$ cat config.mk
export PLATFORM = asap7
export DESIGN_NAME = program_loader
export DESIGN_NICKNAME = d
export VERILOG_FILES = /design/src/rtl/program_loader_pkg.sv /design/src/rtl/program_loader_slot_bank.sv /design/src/rtl/program_loader.sv
export SDC_FILE = /design/constraint.sdc
export NUM_CORES = 1
export LEC_CHECK = 0
export BUFFER_PORTS_ARGS = -buffer_cell BUFx2_ASAP7_75t_R
export CORE_MARGIN = 1
export CORE_UTILIZATION = 60
export CORNER = BC
export CTS_BUF_LIST = BUFx2_ASAP7_75t_R BUFx4_ASAP7_75t_R BUFx8_ASAP7_75t_R
export DETAILED_ROUTE_END_ITERATION = 8
export GPL_TIMING_DRIVEN = 0
export PLACE_DENSITY = 0.91
export SETUP_SLACK_MARGIN = 40.0
export SYNTH_ARGS = -nofsm -noshare
export SYNTH_HDL_FRONTEND = slang
export SYNTH_SLANG_ARGS = --single-unit
$ cat constraint.sdc
# times in ps, capacitances in fF
create_clock -name clk -period 305 [get_ports clk]
set_input_delay 30.5 -clock clk [delete_from_list [all_inputs] [get_ports clk]]
set_output_delay 30.5 -clock clk [all_outputs]
set_load 5 [all_outputs]
$ cat src/rtl/program_loader_pkg.sv
// Shared definitions for the program loader: opcode values, slot geometry,
// error codes and the loader state encoding.
package program_loader_pkg;

   localparam int unsigned PARAM_SIZE   = 8;
   localparam int unsigned SLOT_COUNT   = 4;
   localparam int unsigned OPCODE_W     = 3;
   localparam int unsigned RECORD_COUNT = 2 * SLOT_COUNT;

   localparam logic [OPCODE_W-1:0] C_NOP  = 3'd0;
   localparam logic [OPCODE_W-1:0] C_LINE = 3'd1;
   localparam logic [OPCODE_W-1:0] C_INCR = 3'd2;
   localparam logic [OPCODE_W-1:0] C_DCRE = 3'd3;
   localparam logic [OPCODE_W-1:0] C_JUMP = 3'd4;

   typedef enum logic [1:0] {
      ERR_NONE     = 2'b00,
      ERR_OPCODE   = 2'b01,
      ERR_CHECKSUM = 2'b10,
      ERR_TIMEOUT  = 2'b11
   } err_code_e;

   typedef enum logic [2:0] {
      ST_IDLE   = 3'd0,
      ST_OPCODE = 3'd1,
      ST_PARAM  = 3'd2,
      ST_CHECK  = 3'd3,
      ST_RELOAD = 3'd4
   } loader_state_e;

   // An opcode byte is legal only if the upper bits are clear and the value
   // is one of NOP..JUMP, which together reduce to "byte <= JUMP".
   function automatic logic opcode_valid(input logic [7:0] b);
      return b <= {5'b0, C_JUMP};
   endfunction

endpackage

$ cat src/rtl/program_loader_slot_bank.sv
// Shadow and active program storage. Records 0..3 are X slots, 4..7 are Y
// slots. The shadow is written byte by byte during a frame; the active copy
// only changes on the commit strobe.
module loader_slot_bank
   import program_loader_pkg::*;
(
   input  logic                                clk_i,
   input  logic                                reset_i,
   input  logic                                wr_op_i,
   input  logic                                wr_param_i,
   input  logic [2:0]                          wr_idx_i,
   input  logic [OPCODE_W-1:0]                 wr_opcode_i,
   input  logic [PARAM_SIZE-1:0]               wr_param_data_i,
   input  logic                                commit_i,
   output logic [SLOT_COUNT*OPCODE_W-1:0]      x_instr_o,
   output logic [SLOT_COUNT*PARAM_SIZE-1:0]    x_param_o,
   output logic [SLOT_COUNT*OPCODE_W-1:0]      y_instr_o,
   output logic [SLOT_COUNT*PARAM_SIZE-1:0]    y_param_o
);

   logic [OPCODE_W-1:0]   sh_op_q   [RECORD_COUNT];
   logic [PARAM_SIZE-1:0] sh_par_q  [RECORD_COUNT];
   logic [OPCODE_W-1:0]   act_op_q  [RECORD_COUNT];
   logic [PARAM_SIZE-1:0] act_par_q [RECORD_COUNT];

   // Shadow writes during a frame, whole-bank copy to active on commit.
   always_ff @(posedge clk_i) begin
      if (reset_i) begin
         for (int unsigned i = 0; i < RECORD_COUNT; i++) begin
            sh_op_q[i]   <= '0;
            sh_par_q[i]  <= '0;
            act_op_q[i]  <= '0;
            act_par_q[i] <= '0;
         end
      end else begin
         if (wr_op_i)    sh_op_q[wr_idx_i]  <= wr_opcode_i;
         if (wr_param_i) sh_par_q[wr_idx_i] <= wr_param_data_i;
         if (commit_i) begin
            for (int unsigned i = 0; i < RECORD_COUNT; i++) begin
               act_op_q[i]  <= sh_op_q[i];
               act_par_q[i] <= sh_par_q[i];
            end
         end
      end
   end

   for (genvar k = 0; k < SLOT_COUNT; k++) begin : g_flat
      assign x_instr_o[k*OPCODE_W   +: OPCODE_W]   = act_op_q[k];
      assign x_param_o[k*PARAM_SIZE +: PARAM_SIZE] = act_par_q[k];
      assign y_instr_o[k*OPCODE_W   +: OPCODE_W]   = act_op_q[k+SLOT_COUNT];
      assign y_param_o[k*PARAM_SIZE +: PARAM_SIZE] = act_par_q[k+SLOT_COUNT];
   end

endmodule

$ cat src/rtl/program_loader.sv
// Framed byte-stream program loader for the X/Y wave-gen decoders.
// Frame: SYNC_BYTE, 8 x {opcode, param}, XOR checksum of the 16 payload bytes.
// Optional inter-byte timeout enabled by defining LOADER_TIMEOUT_EN.
module program_loader
   import program_loader_pkg::*;
#(
   parameter logic [7:0] SYNC_BYTE      = 8'hA5,
   parameter int         RELOAD_CYCLES  = 2,
   parameter int         TIMEOUT_CYCLES = 255
) (
   input  logic        clk,
   input  logic        reset,
   input  logic [7:0]  in_data,
   input  logic        in_valid,
   output logic        in_ready,
   output logic [11:0] x_instructions_flat,
   output logic [31:0] x_params_flat,
   output logic [11:0] y_instructions_flat,
   output logic [31:0] y_params_flat,
   output logic        decoder_reset,
   output logic        prog_valid,
   output logic        error,
   output logic [1:0]  err_code
);

   if (RELOAD_CYCLES < 1 || RELOAD_CYCLES > 15) begin : g_bad_reload
      $error("RELOAD_CYCLES out of range 1..15");
   end
   if (TIMEOUT_CYCLES < 1 || TIMEOUT_CYCLES > 65535) begin : g_bad_timeout
      $error("TIMEOUT_CYCLES out of range 1..65535");
   end

   localparam logic [3:0] RELOAD_LAST = 4'(RELOAD_CYCLES - 1);

   loader_state_e state_q, state_d;
   logic [2:0]    slot_q, slot_d;
   logic [7:0]    csum_q, csum_d;
   logic [3:0]    rcnt_q, rcnt_d;
   logic          ready_q, ready_d;
   logic          dreset_q, dreset_d;
   logic          pvalid_q, pvalid_d;
   logic          error_q, error_d;
   err_code_e     errc_q, errc_d;

   logic          accept;
   logic          wr_op;
   logic          wr_param;
   logic          commit;

`ifdef LOADER_TIMEOUT_EN
   localparam logic [15:0] TIMEOUT_LAST = 16'(TIMEOUT_CYCLES - 1);
   logic [15:0]   tmo_q, tmo_d;
`endif

   assign accept = in_valid && ready_q;

   // Frame parser: next state, shadow write enables, checksum and strobes.
   always_comb begin
      state_d  = state_q;
      slot_d   = slot_q;
      csum_d   = csum_q;
      rcnt_d   = rcnt_q;
      dreset_d = dreset_q;
      pvalid_d = pvalid_q;
      error_d  = 1'b0;
      errc_d   = errc_q;
      wr_op    = 1'b0;
      wr_param = 1'b0;
      commit   = 1'b0;
`ifdef LOADER_TIMEOUT_EN
      tmo_d    = '0;
`endif

      unique case (state_q)
         ST_IDLE: begin
            if (accept && in_data == SYNC_BYTE) begin
               slot_d  = '0;
               csum_d  = '0;
               state_d = ST_OPCODE;
            end
         end
         ST_OPCODE: begin
            if (accept) begin
               if (opcode_valid(in_data)) begin
                  wr_op   = 1'b1;
                  csum_d  = csum_q ^ in_data;
                  state_d = ST_PARAM;
               end else begin
                  error_d = 1'b1;
                  errc_d  = ERR_OPCODE;
                  state_d = ST_IDLE;
               end
            end
         end
         ST_PARAM: begin
            if (accept) begin
               wr_param = 1'b1;
               csum_d   = csum_q ^ in_data;
               if (slot_q == 3'd7) begin
                  state_d = ST_CHECK;
               end else begin
                  slot_d  = slot_q + 3'd1;
                  state_d = ST_OPCODE;
               end
            end
         end
         ST_CHECK: begin
            if (accept) begin
               if (in_data == csum_q) begin
                  commit   = 1'b1;
                  pvalid_d = 1'b1;
                  dreset_d = 1'b1;
                  rcnt_d   = RELOAD_LAST;
                  state_d  = ST_RELOAD;
               end else begin
                  error_d = 1'b1;
                  errc_d  = ERR_CHECKSUM;
                  state_d = ST_IDLE;
               end
            end
         end
         ST_RELOAD: begin
            if (rcnt_q == '0) begin
               dreset_d = 1'b0;
               state_d  = ST_IDLE;
            end else begin
               rcnt_d = rcnt_q - 4'd1;
            end
         end
         default: state_d = ST_IDLE;
      endcase

`ifdef LOADER_TIMEOUT_EN
      // Every state entry inside a frame coincides with an accepted byte,
      // so clearing on accept also covers clearing on entry.
      if ((state_q == ST_OPCODE || state_q == ST_PARAM || state_q == ST_CHECK)
          && !accept) begin
         if (tmo_q == TIMEOUT_LAST) begin
            error_d = 1'b1;
            errc_d  = ERR_TIMEOUT;
            state_d = ST_IDLE;
         end else begin
            tmo_d = tmo_q + 16'd1;
         end
      end
`endif

      ready_d = (state_d != ST_RELOAD);
   end

   // Loader control registers.
   always_ff @(posedge clk) begin
      if (reset) begin
         state_q  <= ST_IDLE;
         slot_q   <= '0;
         csum_q   <= '0;
         rcnt_q   <= '0;
         ready_q  <= 1'b1;
         dreset_q <= 1'b0;
         pvalid_q <= 1'b0;
         error_q  <= 1'b0;
         errc_q   <= ERR_NONE;
`ifdef LOADER_TIMEOUT_EN
         tmo_q    <= '0;
`endif
      end else begin
         state_q  <= state_d;
         slot_q   <= slot_d;
         csum_q   <= csum_d;
         rcnt_q   <= rcnt_d;
         ready_q  <= ready_d;
         dreset_q <= dreset_d;
         pvalid_q <= pvalid_d;
         error_q  <= error_d;
         errc_q   <= errc_d;
`ifdef LOADER_TIMEOUT_EN
         tmo_q    <= tmo_d;
`endif
      end
   end

   loader_slot_bank u_bank (
      .clk_i           (clk),
      .reset_i         (reset),
      .wr_op_i         (wr_op),
      .wr_param_i      (wr_param),
      .wr_idx_i        (slot_q),
      .wr_opcode_i     (in_data[OPCODE_W-1:0]),
      .wr_param_data_i (in_data),
      .commit_i        (commit),
      .x_instr_o       (x_instructions_flat),
      .x_param_o       (x_params_flat),
      .y_instr_o       (y_instructions_flat),
      .y_param_o       (y_params_flat)
   );

   assign in_ready      = ready_q;
   assign decoder_reset = dreset_q;
   assign prog_valid    = pvalid_q;
   assign error         = error_q;
   assign err_code      = errc_q;

endmodule

==> reports/metrics.csv, run 1 <==
metric;value;unit
drive_above_1_share;33.55;%
drt_iter0_drc;234;
layout_setup_ws;65.21;ps
wl_per_cell;2.141;um
r2r_end;u_bank.act_par_q[1][30];
period_share;78.62;%
htree_levels;4;
syn_nets;937;
netlist.area_leader.share;46.43;%
gp_congestion;0.5811;
worst-path-buf-inv;2;
nets;1060;
cts_resized;0;
holdPathStages;3;
max_freq;4.170;GHz
synth_top_cell_by_area;DFFHQNx1;
io_buffers;104;
synthTopCellsByArea;DFFHQNx1, OA211x2, NAND2x1;
ff_latch_area;58.32;um2
final_core_utilization;68.24;%
multi_input_area;54.28;um2
clkTransAtPathRegs;18;ps
dpl_worst_slack;67.82;ps
hpwl;1843;um
cts_tree;done;
rsz0062_at_grt;false;
cts_setup_buffers;0;
total_power;1707;uW
critical_path.top_delay_family;simple AND/OR/NAND/NOR gates;
drtAntennaViolNets;0;
path_cells;XNOR2x1 -> OR5x1 -> OR4x1 -> BUFx6f -> BUFx6f -> NAND2x1 -> OA211x2;
clkSinkCount;200;
fin_crit;239.8;ps
max-vdd-ir-drop;4.725;mV
fin_skew;6.926;ps
ys_ff_latch;200;
placedCellCount;1136;
cpMostUsedCell;BUFx6f;
grt_pass1_vias;7966;
grt_max_degree;17;
area_growth;12.08;%
crit_slowest_cell;DFFHQNx1;
root_buffer;BUFx4;
remaining_drc_errors;0;
coreArea;206.3;um2
fillCellCount;936;
ys_warn_count;1;
status;complete, no violations;
yosysSeqAreaShare;46.43;%
worstPathRequired;356;ps
grt_pass1_wl;3937;um
critPathMaxStageDelay;49;ps
relSlewSlack;78.55;%
critPathLaunchType;register;
routed_wl;2499;um
arrival;291;ps
grt_use_total;11.42;%
synth_flop_cell;DFFHQNx1;
setup_viol;0;
fin_setup_tns;0;ps
min-delay-start;in_data[2];
synth_cells;926;
hold_viol;0;
die-area;271.2;um2
p_leak;0.09597;uW
timing.rr.start;csum_q[6];
rows;53;
worstSetupPathType;reg2reg;
min_path_type;in2reg;
cp_max_fo;10;
reg2reg_slack;65;ps
start_util;60.89;%
powerDensity;12120;nW/um2
diodes;0;
fin_cells;1167;
synth.avg_cell_area;0.1357;um2
vias;8694;
cts_buffer_depth;2;
pin_count;105;
synth_async_sr_flop_share;0;%
numCtsBuffers;17;
viasPerCell;7.450;
clkLatencyLatePin;63;ps
whs_endpoint;u_bank.sh_par_q[0][2];
cts.hold.buffers_added;0;
endpoint_kind;register;
grt.overflow.total;0;
synth_area;125.6;um2
die_y;16.47;um
yosysUniqueCellTypes;32;
die_w;16.47;um
tightest_slew;68.64;ps
reg2regPathDepth;7;
drv_cap;0;
slew_violations;0;
drt_first_pass_iters;4;
[state kept, by name, indices dropped and copies added, names as in the netlist]
name,cells
csum_q,8
decoder_reset,1
err_code,2
error,1
in_ready,1
prog_valid,1
rcnt_q,4
slot_q,3
state_q,3
u_bank.act_op_q,24
u_bank.act_par_q,64
u_bank.sh_op_q,24
u_bank.sh_par_q,64
[worst max path at each step]
| stage | from | end | slack, ps | depth (start not counted) |
|---|---|---|---|---|
| 2_1_floorplan | csum_q[1] | rcnt_q[1] | 88 | 7 |
| 4_1_cts | csum_q[3] | u_bank.act_par_q[1][30] | 68 | 7 |
| 3_3_place_gp | csum_q[3] | u_bank.act_op_q[3][0] | 70 | 7 |
| 3_5_place_dp | in_data[7] | u_bank.act_par_q[1][30] | 68 | 8 |
| 5_1_grt | csum_q[3] | u_bank.act_op_q[3][1] | 60 | 7 |
| 6_report | csum_q[6] | u_bank.act_par_q[1][30] | 65 | 7 |
[power breakdown]
group          switching [uW]  internal [uW]
Combinational            41.7           15.7
Clock                     356            308
Sequential             0.0254            986
Total                     398           1310
[cells in the mapped netlist, types with 5 or more instances]
cell type / count
OR3x1: 10
AOI21x1: 8
NOR3x1: 33
AND5x1: 5
AND3x1: 44
AND2x2: 5
OR4x1: 16
NAND2x1: 104
AO21x1: 68
DFFHQNx1: 200
NOR2x1: 16
OA211x2: 90
AND4x1: 7
AO22x1: 12
OAI21x1: 18
BUFx6f: 7
BUFx3: 19
INVx1: 150
AO31x2: 8
BUFx2: 47
OA21x2: 31
OR5x1: 8
[worst register-to-register path, stage by stage (launching register included)]
cell and delay (ps):
DFFHQNx1 49, XNOR2x1 24, OR5x1 38, OR4x1 41
BUFx6f 24, BUFx6f 21, NAND2x1 11, OA211x2 21
[metrics by stage]
step                area, um2  hold WS (ps)
global placement        136.3         40.63
global route            140.8         10.73
CTS                     140.8         12.55
detailed placement      136.3         41.20
finish                  140.8         12.58
floorplan               125.6         39.14
[cell usage in the layout (no fill, tap or decap), types with 19 or more instances in the layout]
master and instances:
INVx1 150, AND3x1 44, NAND2x1 104, BUFx2 154
NOR3x1 33, OA211x2 90, BUFx3 19, DFFHQNx1 200
OA21x2 31, AO21x1 68
[cells by family (layout without fill, tap and decap cells)]
kind of cell	Yosys count	count (layout)	synth area share (%)
buf+inv	225	360	10.36
compound gates	240	240	21.45
simple gates	251	251	20.45
flops	200	200	46.43
xor+xnor	10	10	1.312
[metal layers]
metal / wire length (um) / vias to the layer above / track usage, %
M7: 0 / - / 0
M5: 75 / 0 / 2.853
M4: 320 / 86 / 3.296
M3: 1228 / 644 / 23.21
M2: 874 / 4622 / 26.36
M1: - / 3342 / -
M6: 0 / 0 / 0
[final cells by class]
cell class | count | area share [%]
flip-flops and latches | 200 | 41.42
multi-input cells | 501 | 38.55
repair buffers | 104 | 5.385
inverters | 151 | 4.722
plain buffers | 74 | 4.525
clock buffers | 22 | 2.465
well taps | 106 | 2.195
clock inverters | 9 | 0.7352
(Power assumes the default switching activity.)
==> inputs of run 2 (changes only) <==
--- a/config.mk
+++ b/config.mk
@@ -5,6 +5,7 @@
 export SDC_FILE = /design/constraint.sdc
 export NUM_CORES = 1
 export LEC_CHECK = 0
+export ABC_AREA = 1
 export BUFFER_PORTS_ARGS = -buffer_cell BUFx2_ASAP7_75t_R
 export CORE_MARGIN = 1
 export CORE_UTILIZATION = 60
@@ -12,7 +13,7 @@
 export CTS_BUF_LIST = BUFx2_ASAP7_75t_R BUFx4_ASAP7_75t_R BUFx8_ASAP7_75t_R
 export DETAILED_ROUTE_END_ITERATION = 8
 export GPL_TIMING_DRIVEN = 0
-export PLACE_DENSITY = 0.91
+export PLACE_DENSITY = 0.9
 export SETUP_SLACK_MARGIN = 40.0
 export SYNTH_ARGS = -nofsm -noshare
 export SYNTH_HDL_FRONTEND = slang
==> constraint.sdc (replaced) <==
# times in ps, capacitances in fF
create_clock -name clk -period 225 [get_ports clk]
set_input_delay 22.5 -clock clk [delete_from_list [all_inputs] [get_ports clk]]
set_output_delay 22.5 -clock clk [all_outputs]
set_load 5 [all_outputs]
==> reports/metrics.csv, run 2 <==
metric;value;unit;change
synth_top_cell_by_area;DFFHQNx1;;
vias;8850;;+1.8%
cp_max_fo;5;;-5
synth_area;136.1;um2;+8.4%
cts_buffer_depth;2;;unchanged
synth_cells;1046;;+13%
synth_async_sr_flop_share;0;%;unchanged
drt_iter0_drc;153;;-35%
grt_use_total;10.69;%;-0.73 points
remaining_drc_errors;0;;unchanged
wl_per_cell;1.985;um;-7.3%
fin_skew;8.458;ps;+1.531 ps
r2r_end;u_bank.act_op_q[3][2];;
synth_comb_area_leader;simple AND/OR/NAND/NOR gates;;
drt_first_pass_iters;4;;unchanged
grt_max_degree;17;;unchanged
ys_ff_latch;200;;unchanged
io_buffers;102;;-1.9%
pin_count;105;;unchanged
rsz0062_at_grt;true;;
top_regs;u_bank.act_par_q (64), u_bank.sh_par_q (64);;
ys_warn_count;1;;unchanged
relSlewSlack;69.17;%;-9.4 points
period_share;95.41;%;+17 points
worstPathRequired;274;ps;-82 ps
clkSinkCount;200;;unchanged
whs_endpoint;u_bank.sh_par_q[4][6];;
start_util;61.06;%;+0.17 points
grt.overflow.total;0;;unchanged
status;complete, no violations;;
hpwl;1779;um;-3.5%
hold_viol;0;;unchanged
synth.avg_cell_area;0.1301;um2;-4.1%
viasPerCell;6.639;;-11%
worstSetupPathType;reg2reg;;
htree_levels;4;;unchanged
drive_above_1_share;25.27;%;-8.3 points
max_freq;4.658;GHz;+12%
cts_tree;done;;
clkLatencyLatePin;63;ps;about the same
mostFrequentLayoutCells;INVx1, NAND2x1, DFFHQNx1;;
synthTopCellsByArea;DFFHQNx1, NAND2x1, NAND3x1;;
powerDensity;14970;nW/um2;+23%
fin_crit;214.7;ps;-25.12 ps
netlist_top_cells_count;INVx1, NAND2x1, DFFHQNx1, NAND3x1, OAI22x1;;
area_growth;18.12;%;
synthXorXnorAreaFrac;0.9426;%;-0.37 points
layout_setup_ws;10.33;ps;-54.88 ps
synth_flop_cell;DFFHQNx1;;
routed_wl;2646;um;+5.9%
m4_wirelength;242;um;-24%
min_path_type;in2reg;;
slew_violations;0;;unchanged
rows;55;;+3.8%
arrival;264;ps;-27 ps
min-delay-start;in_data[6];;
die_y;17.06;um;+3.6%
drtAntennaViolNets;0;;unchanged
placedCellCount;1258;;+11%
dr_wl_m3;1405;um;+14%
synth_compound_area_share;14.47;%;-7.0 points
fin_cells;1333;;+14%
setup_viol;0;;unchanged
fillCellCount;937;;+0.11%
max-vdd-ir-drop;6.209;mV;+31%
netlist.area_leader.share;42.84;%;-3.6 points
yosysUniqueCellTypes;26;;-19%
numCtsBuffers;17;;unchanged
diodes;0;;unchanged
tightest_slew;98.65;ps;+30.01 ps
total_power;2407;uW;+41%
die-area;291.1;um2;+7.3%
dpl_worst_slack;-18.77;ps;-86.59 ps
critPathLaunchType;register;;
clkTransAtPathRegs;18;ps;about the same
drv_cap;0;;unchanged
syn_nets;1057;;+13%
reg2reg_slack;10;ps;-55 ps
coreArea;222.9;um2;+8.0%
grt_pass1_vias;8167;;+2.5%
final_common_cell;INVx1;;
reg2regPathDepth;9;;+2
gp_congestion;0.5853;;+0.72%
synth_fa_ha_area_share;0;%;unchanged
holdPathStages;4;;+1
yosysSeqAreaShare;42.84;%;-3.6 points
synth-simple-area-share;31.04;%;+11 points
grt_pass1_wl;3972;um;+0.89%
drt-m2-wl;912;um;+4.3%
p_leak;0.1020;uW;+6.3%
nets;1222;;+15%
synth_most_common_cell;INVx1;;
root_buffer;BUFx4;;
endpoint_kind;register;;
die_w;17.06;um;+3.6%
timing.rr.start;state_q[1];;
[run 2: where the power goes]
group	internal [uW]	switching, uW
combinational	42.3	100
sequential	1340	0.00911
clock	445	483
[run 2: repair_timing]
action	in CTS	in global routing
pin swaps	28	25
setup buffers	18	12
endpoints found under the setup margin	195	195
hold buffers	11	0
gates cloned	2	1
gates resized for setup	72	40
endpoints found under the hold margin	21	0
[run 2: how the worst max path moves through the flow]
| stage | startpoint | to | slack (ps) | depth (start not counted) |
|---|---|---|---|---|
| finish | state_q[1] | u_bank.act_op_q[3][2] | 10 | 9 |
| global route | csum_q[5] | u_bank.act_op_q[3][1] | 3 | 9 |
| CTS | csum_q[0] | u_bank.act_par_q[1][15] | 10 | 9 |
| detailed placement | state_q[2] | u_bank.act_par_q[1][28] | -19 | 9 |
| global placement | state_q[2] | u_bank.act_par_q[1][28] | -19 | 9 |
| floorplan | state_q[2] | rcnt_q[2] | 13 | 8 |
[run 2: cell type report]
cell class | count | area (um2) | share of cell area, %
Buffer | 52 | 5.657 | 3.518
Clock buffer | 22 | 3.674 | 2.285
Clock inverter | 9 | 0.8165 | 0.5078
Inverter | 233 | 10.38 | 6.456
Multi-Input combinational cell | 561 | 66.98 | 41.66
Sequential cell | 200 | 58.32 | 36.27
Tap cell | 110 | 3.208 | 1.995
Timing Repair Buffer | 146 | 11.75 | 7.309
[run 2: logic make-up (layout without fill, tap and decap cells)]
kind of cell	Yosys count	count (layout)
and+or+nand+nor	394	394
AOI/OAI and AO/OA	159	159
DFF	200	200
xor gates and xnor gates	8	8
buffers and inverters	285	462
[run 2: stage by stage]
stage | cell area [um2] | util [%] | hold WS (ps) | TNS (ps)
floorplan | 136.7 | - | 25.10 | 0
global placement | 147.3 | 66.09 | 34.79 | -960.7
detailed placement | 147.3 | 66.09 | 35.06 | -1009
CTS | 157.4 | 70.59 | 2.611 | 0
global route | 160.8 | 72.13 | 1.093 | 0
finish | 160.8 | 72.13 | 3.256 | 0
[run 2: worst max-delay path, cell delays in order, from the launching register on]
cell and delay [ps]:
DFFHQNx1 38, BUFx3 18, NOR3x2 14, NAND3x1 21, NOR3x1 27, NOR2x2 20, BUFx6f 21, BUFx6f 18
NAND2x1 8, NAND2x1 8
[run 2: metal layers]
layer / part of all wire [%] / up-vias / GRT usage, %
M7: 0 / - / 0
M6: 0 / 0 / 0
M5: 3.3 / 0 / 2.639
M4: 9.1 / 89 / 2.835
M3: 53 / 473 / 22.64
M2: 34 / 4748 / 23.79
M1: - / 3540 / -
==> inputs of run 3 (changes only) <==
--- a/config.mk
+++ b/config.mk
@@ -7,13 +7,15 @@
 export LEC_CHECK = 0
 export ABC_AREA = 1
 export BUFFER_PORTS_ARGS = -buffer_cell BUFx2_ASAP7_75t_R
+export CELL_PAD_IN_SITES_DETAIL_PLACEMENT = 0
+export CELL_PAD_IN_SITES_GLOBAL_PLACEMENT = 1
 export CORE_MARGIN = 1
-export CORE_UTILIZATION = 60
+export CORE_UTILIZATION = 49
 export CORNER = BC
 export CTS_BUF_LIST = BUFx2_ASAP7_75t_R BUFx4_ASAP7_75t_R BUFx8_ASAP7_75t_R
 export DETAILED_ROUTE_END_ITERATION = 8
 export GPL_TIMING_DRIVEN = 0
-export PLACE_DENSITY = 0.9
+export PLACE_DENSITY = 0.92
 export SETUP_SLACK_MARGIN = 40.0
 export SYNTH_ARGS = -nofsm -noshare
 export SYNTH_HDL_FRONTEND = slang
==> reports/metrics.csv, run 3 (same netlist as run 2, synthesis figures left out) <==
metric;value;unit;change
p_switching;602.1;uW;+3.2%
cts_buffer_depth;2;;unchanged
drive_above_1_share;30.41;%;+5.1 points
p_clk_share;38.3;%;-0.2 points
min-delay-start;in_data[6];;
layout_setup_ws;4.737;ps;-5.588 ps
hold_viol;0;;unchanged
gr-usage-m2;20.50;%;-3.3 points
io_buffers;102;;unchanged
root_buffer;BUFx4;;
r2r_end;u_bank.act_par_q[1][26];;
place_area;147.7;um2;+0.24%
cp_max_fo;8;;+3
reg2reg_slack;5;ps;-6 ps
wl_per_cell;1.919;um;-3.3%
rsz0062_at_grt;true;;
clkSinkCount;200;;unchanged
vias;8723;;-1.4%
die_y;18.67;um;+9.4%
final_common_cell;INVx1;;
p_leak;0.1122;uW;+9.9%
arrival;271;ps;+7 ps
switching_share;24.73;%;+0.49 points
diodes;0;;unchanged
fillCellCount;1303;;+39%
gp_congestion;0.5489;;-6.2%
cts_tree;done;;
clkLatencyLatePin;62;ps;about the same
pin_count;105;;unchanged
mostFrequentLayoutCells;INVx1, DFFHQNx1, NAND2x1;;
rows;61;;+11%
clkTransAtPathRegs;16;ps;-3 ps
grt_max_degree;17;;unchanged
ff_latch_area;58.33;um2;about the same
drt_first_pass_iters;4;;unchanged
drtAntennaViolNets;0;;unchanged
timing.rr.start;csum_q[4];;
whs_endpoint;u_bank.sh_par_q[7][6];;
grt_use_total;9.152;%;-1.5 points
grt.overflow.total;0;;unchanged
tightest_slew;101.3;ps;+2.662 ps
start_util;49.69;%;-11 points
fin_skew;6.063;ps;-2.394 ps
setup_viol;0;;unchanged
hold_slack;1.922;ps;-1.334 ps
die-area;348.5;um2;+20%
dr_wl_m3;1348;um;-4.1%
fin_crit;220.3;ps;+5.588 ps
drt_iter0_drc;157;;+2.6%
period_share;97.89;%;+2.5 points
relSlewSlack;68.34;%;-0.83 points
endpoint_kind;register;;
critPathLaunchType;register;;
nets;1241;;+1.6%
worstSetupPathType;reg2reg;;
m3_usage;19.31;%;-3.3 points
max-vdd-ir-drop;6.775;mV;+9.1%
min_path_type;in2reg;;
powerDensity;14360;nW/um2;-4.1%
pwr-share-seq;54.9;%;-0.6 points
worstPathRequired;275;ps;about the same
m4_wirelength;196;um;-19%
area_growth;24.57;%;
m4_usage;2.209;%;-0.63 points
combinationalPowerShare;6.8;%;+0.9 points
top_regs;u_bank.act_par_q (64), u_bank.sh_par_q (64);;
reg2regPathDepth;9;;unchanged
die_w;18.67;um;+9.4%
max_freq;4.540;GHz;-2.5%
remaining_drc_errors;0;;unchanged
slew_violations;0;;unchanged
drv_cap;0;;unchanged
multi_input_area;70.70;um2;+5.6%
status;complete, no violations;;
fin_area;169.6;um2;+5.5%
drt-m2-wl;997;um;+9.3%
routed_wl;2619;um;-1.0%
busiest_layer;M2;;
viasPerCell;6.390;;-3.7%
holdPathStages;4;;unchanged
dpl_worst_slack;-20.66;ps;-1.894 ps
grt_pass1_wl;4069;um;+2.4%
p_int;1833;uW;+0.52%
hpwl;1793;um;+0.79%
grt_pass1_vias;8210;;+0.53%
coreArea;273.9;um2;+23%
htree_levels;4;;unchanged
numCtsBuffers;17;;unchanged
-- run 3: worst max-delay path: stages (launching register included) --
cell and delay, ps:
DFFHQNx1 42, XNOR2x2 27, NOR2x2 11, NAND3x1 19, NOR3x1 24, NOR2x2 20, BUFx6f 20, BUFx6f 20
NAND2x1 7, NAND2x1 7
-- run 3: worst max path at each step --
stage | from | to | slack, ps | depth (start not counted)
after floorplan | state_q[2] | rcnt_q[2] | 13 | 8
after global placement | state_q[2] | u_bank.act_par_q[1][27] | -19 | 9
after detailed placement | state_q[2] | u_bank.act_op_q[3][4] | -21 | 9
after CTS | csum_q[7] | u_bank.act_op_q[3][0] | 11 | 9
after global routing | csum_q[2] | u_bank.act_par_q[1][27] | -2 | 9
final | csum_q[4] | u_bank.act_par_q[1][26] | 5 | 9
-- run 3: cell type report --
cell class	instances	area share, %
flip-flops and latches	200	34.40
well taps	122	2.098
multi-input cells	561	41.69
clock buffers	24	2.193
inverters	233	6.139
plain buffers	52	3.852
clock inverters	8	0.5847
repair buffers	165	9.037
-- run 3: power groups by stage --
| stage | sequential, uW | combinational [uW] | clock [uW] |
|---|---|---|---|
| global route | 1330 | 171 | 976 |
| CTS | 1340 | 155 | 937 |
| global placement | 1380 | 119 | 0 |
| finish | 1340 | 165 | 933 |
| detailed placement | 1380 | 120 | 0 |
| floorplan | 1380 | 97.7 | 0 |
-- run 3: per-layer routing --
metal / vias up / part of all wire, %
M2: 4674 / 38
M6: 0 / 0
M5: 2 / 2.9
M7: - / 0
M1: 3566 / -
M4: 94 / 7.5
M3: 387 / 51
-- run 3: per-stage QoR --
step,std cells,power [uW],setup TNS [ps],utilization (%)
after floorplan,1046,1482,0,-
after global placement,1270,1504,-1090,53.91
after detailed placement,1270,1504,-1229,53.91
after CTS,1346,2430,0,59.86
after global routing,1365,2482,-11.54,61.90
final,1365,2435,0,61.90
-- run 3: repair_timing --
item	CTS	global route
endpoints found under the setup margin	195	196
pin swaps	35	50
resized for setup	155	53
gates cloned	9	1
setup buffers	24	18
hold endpoints to repair	21	0
hold buffers	11	0
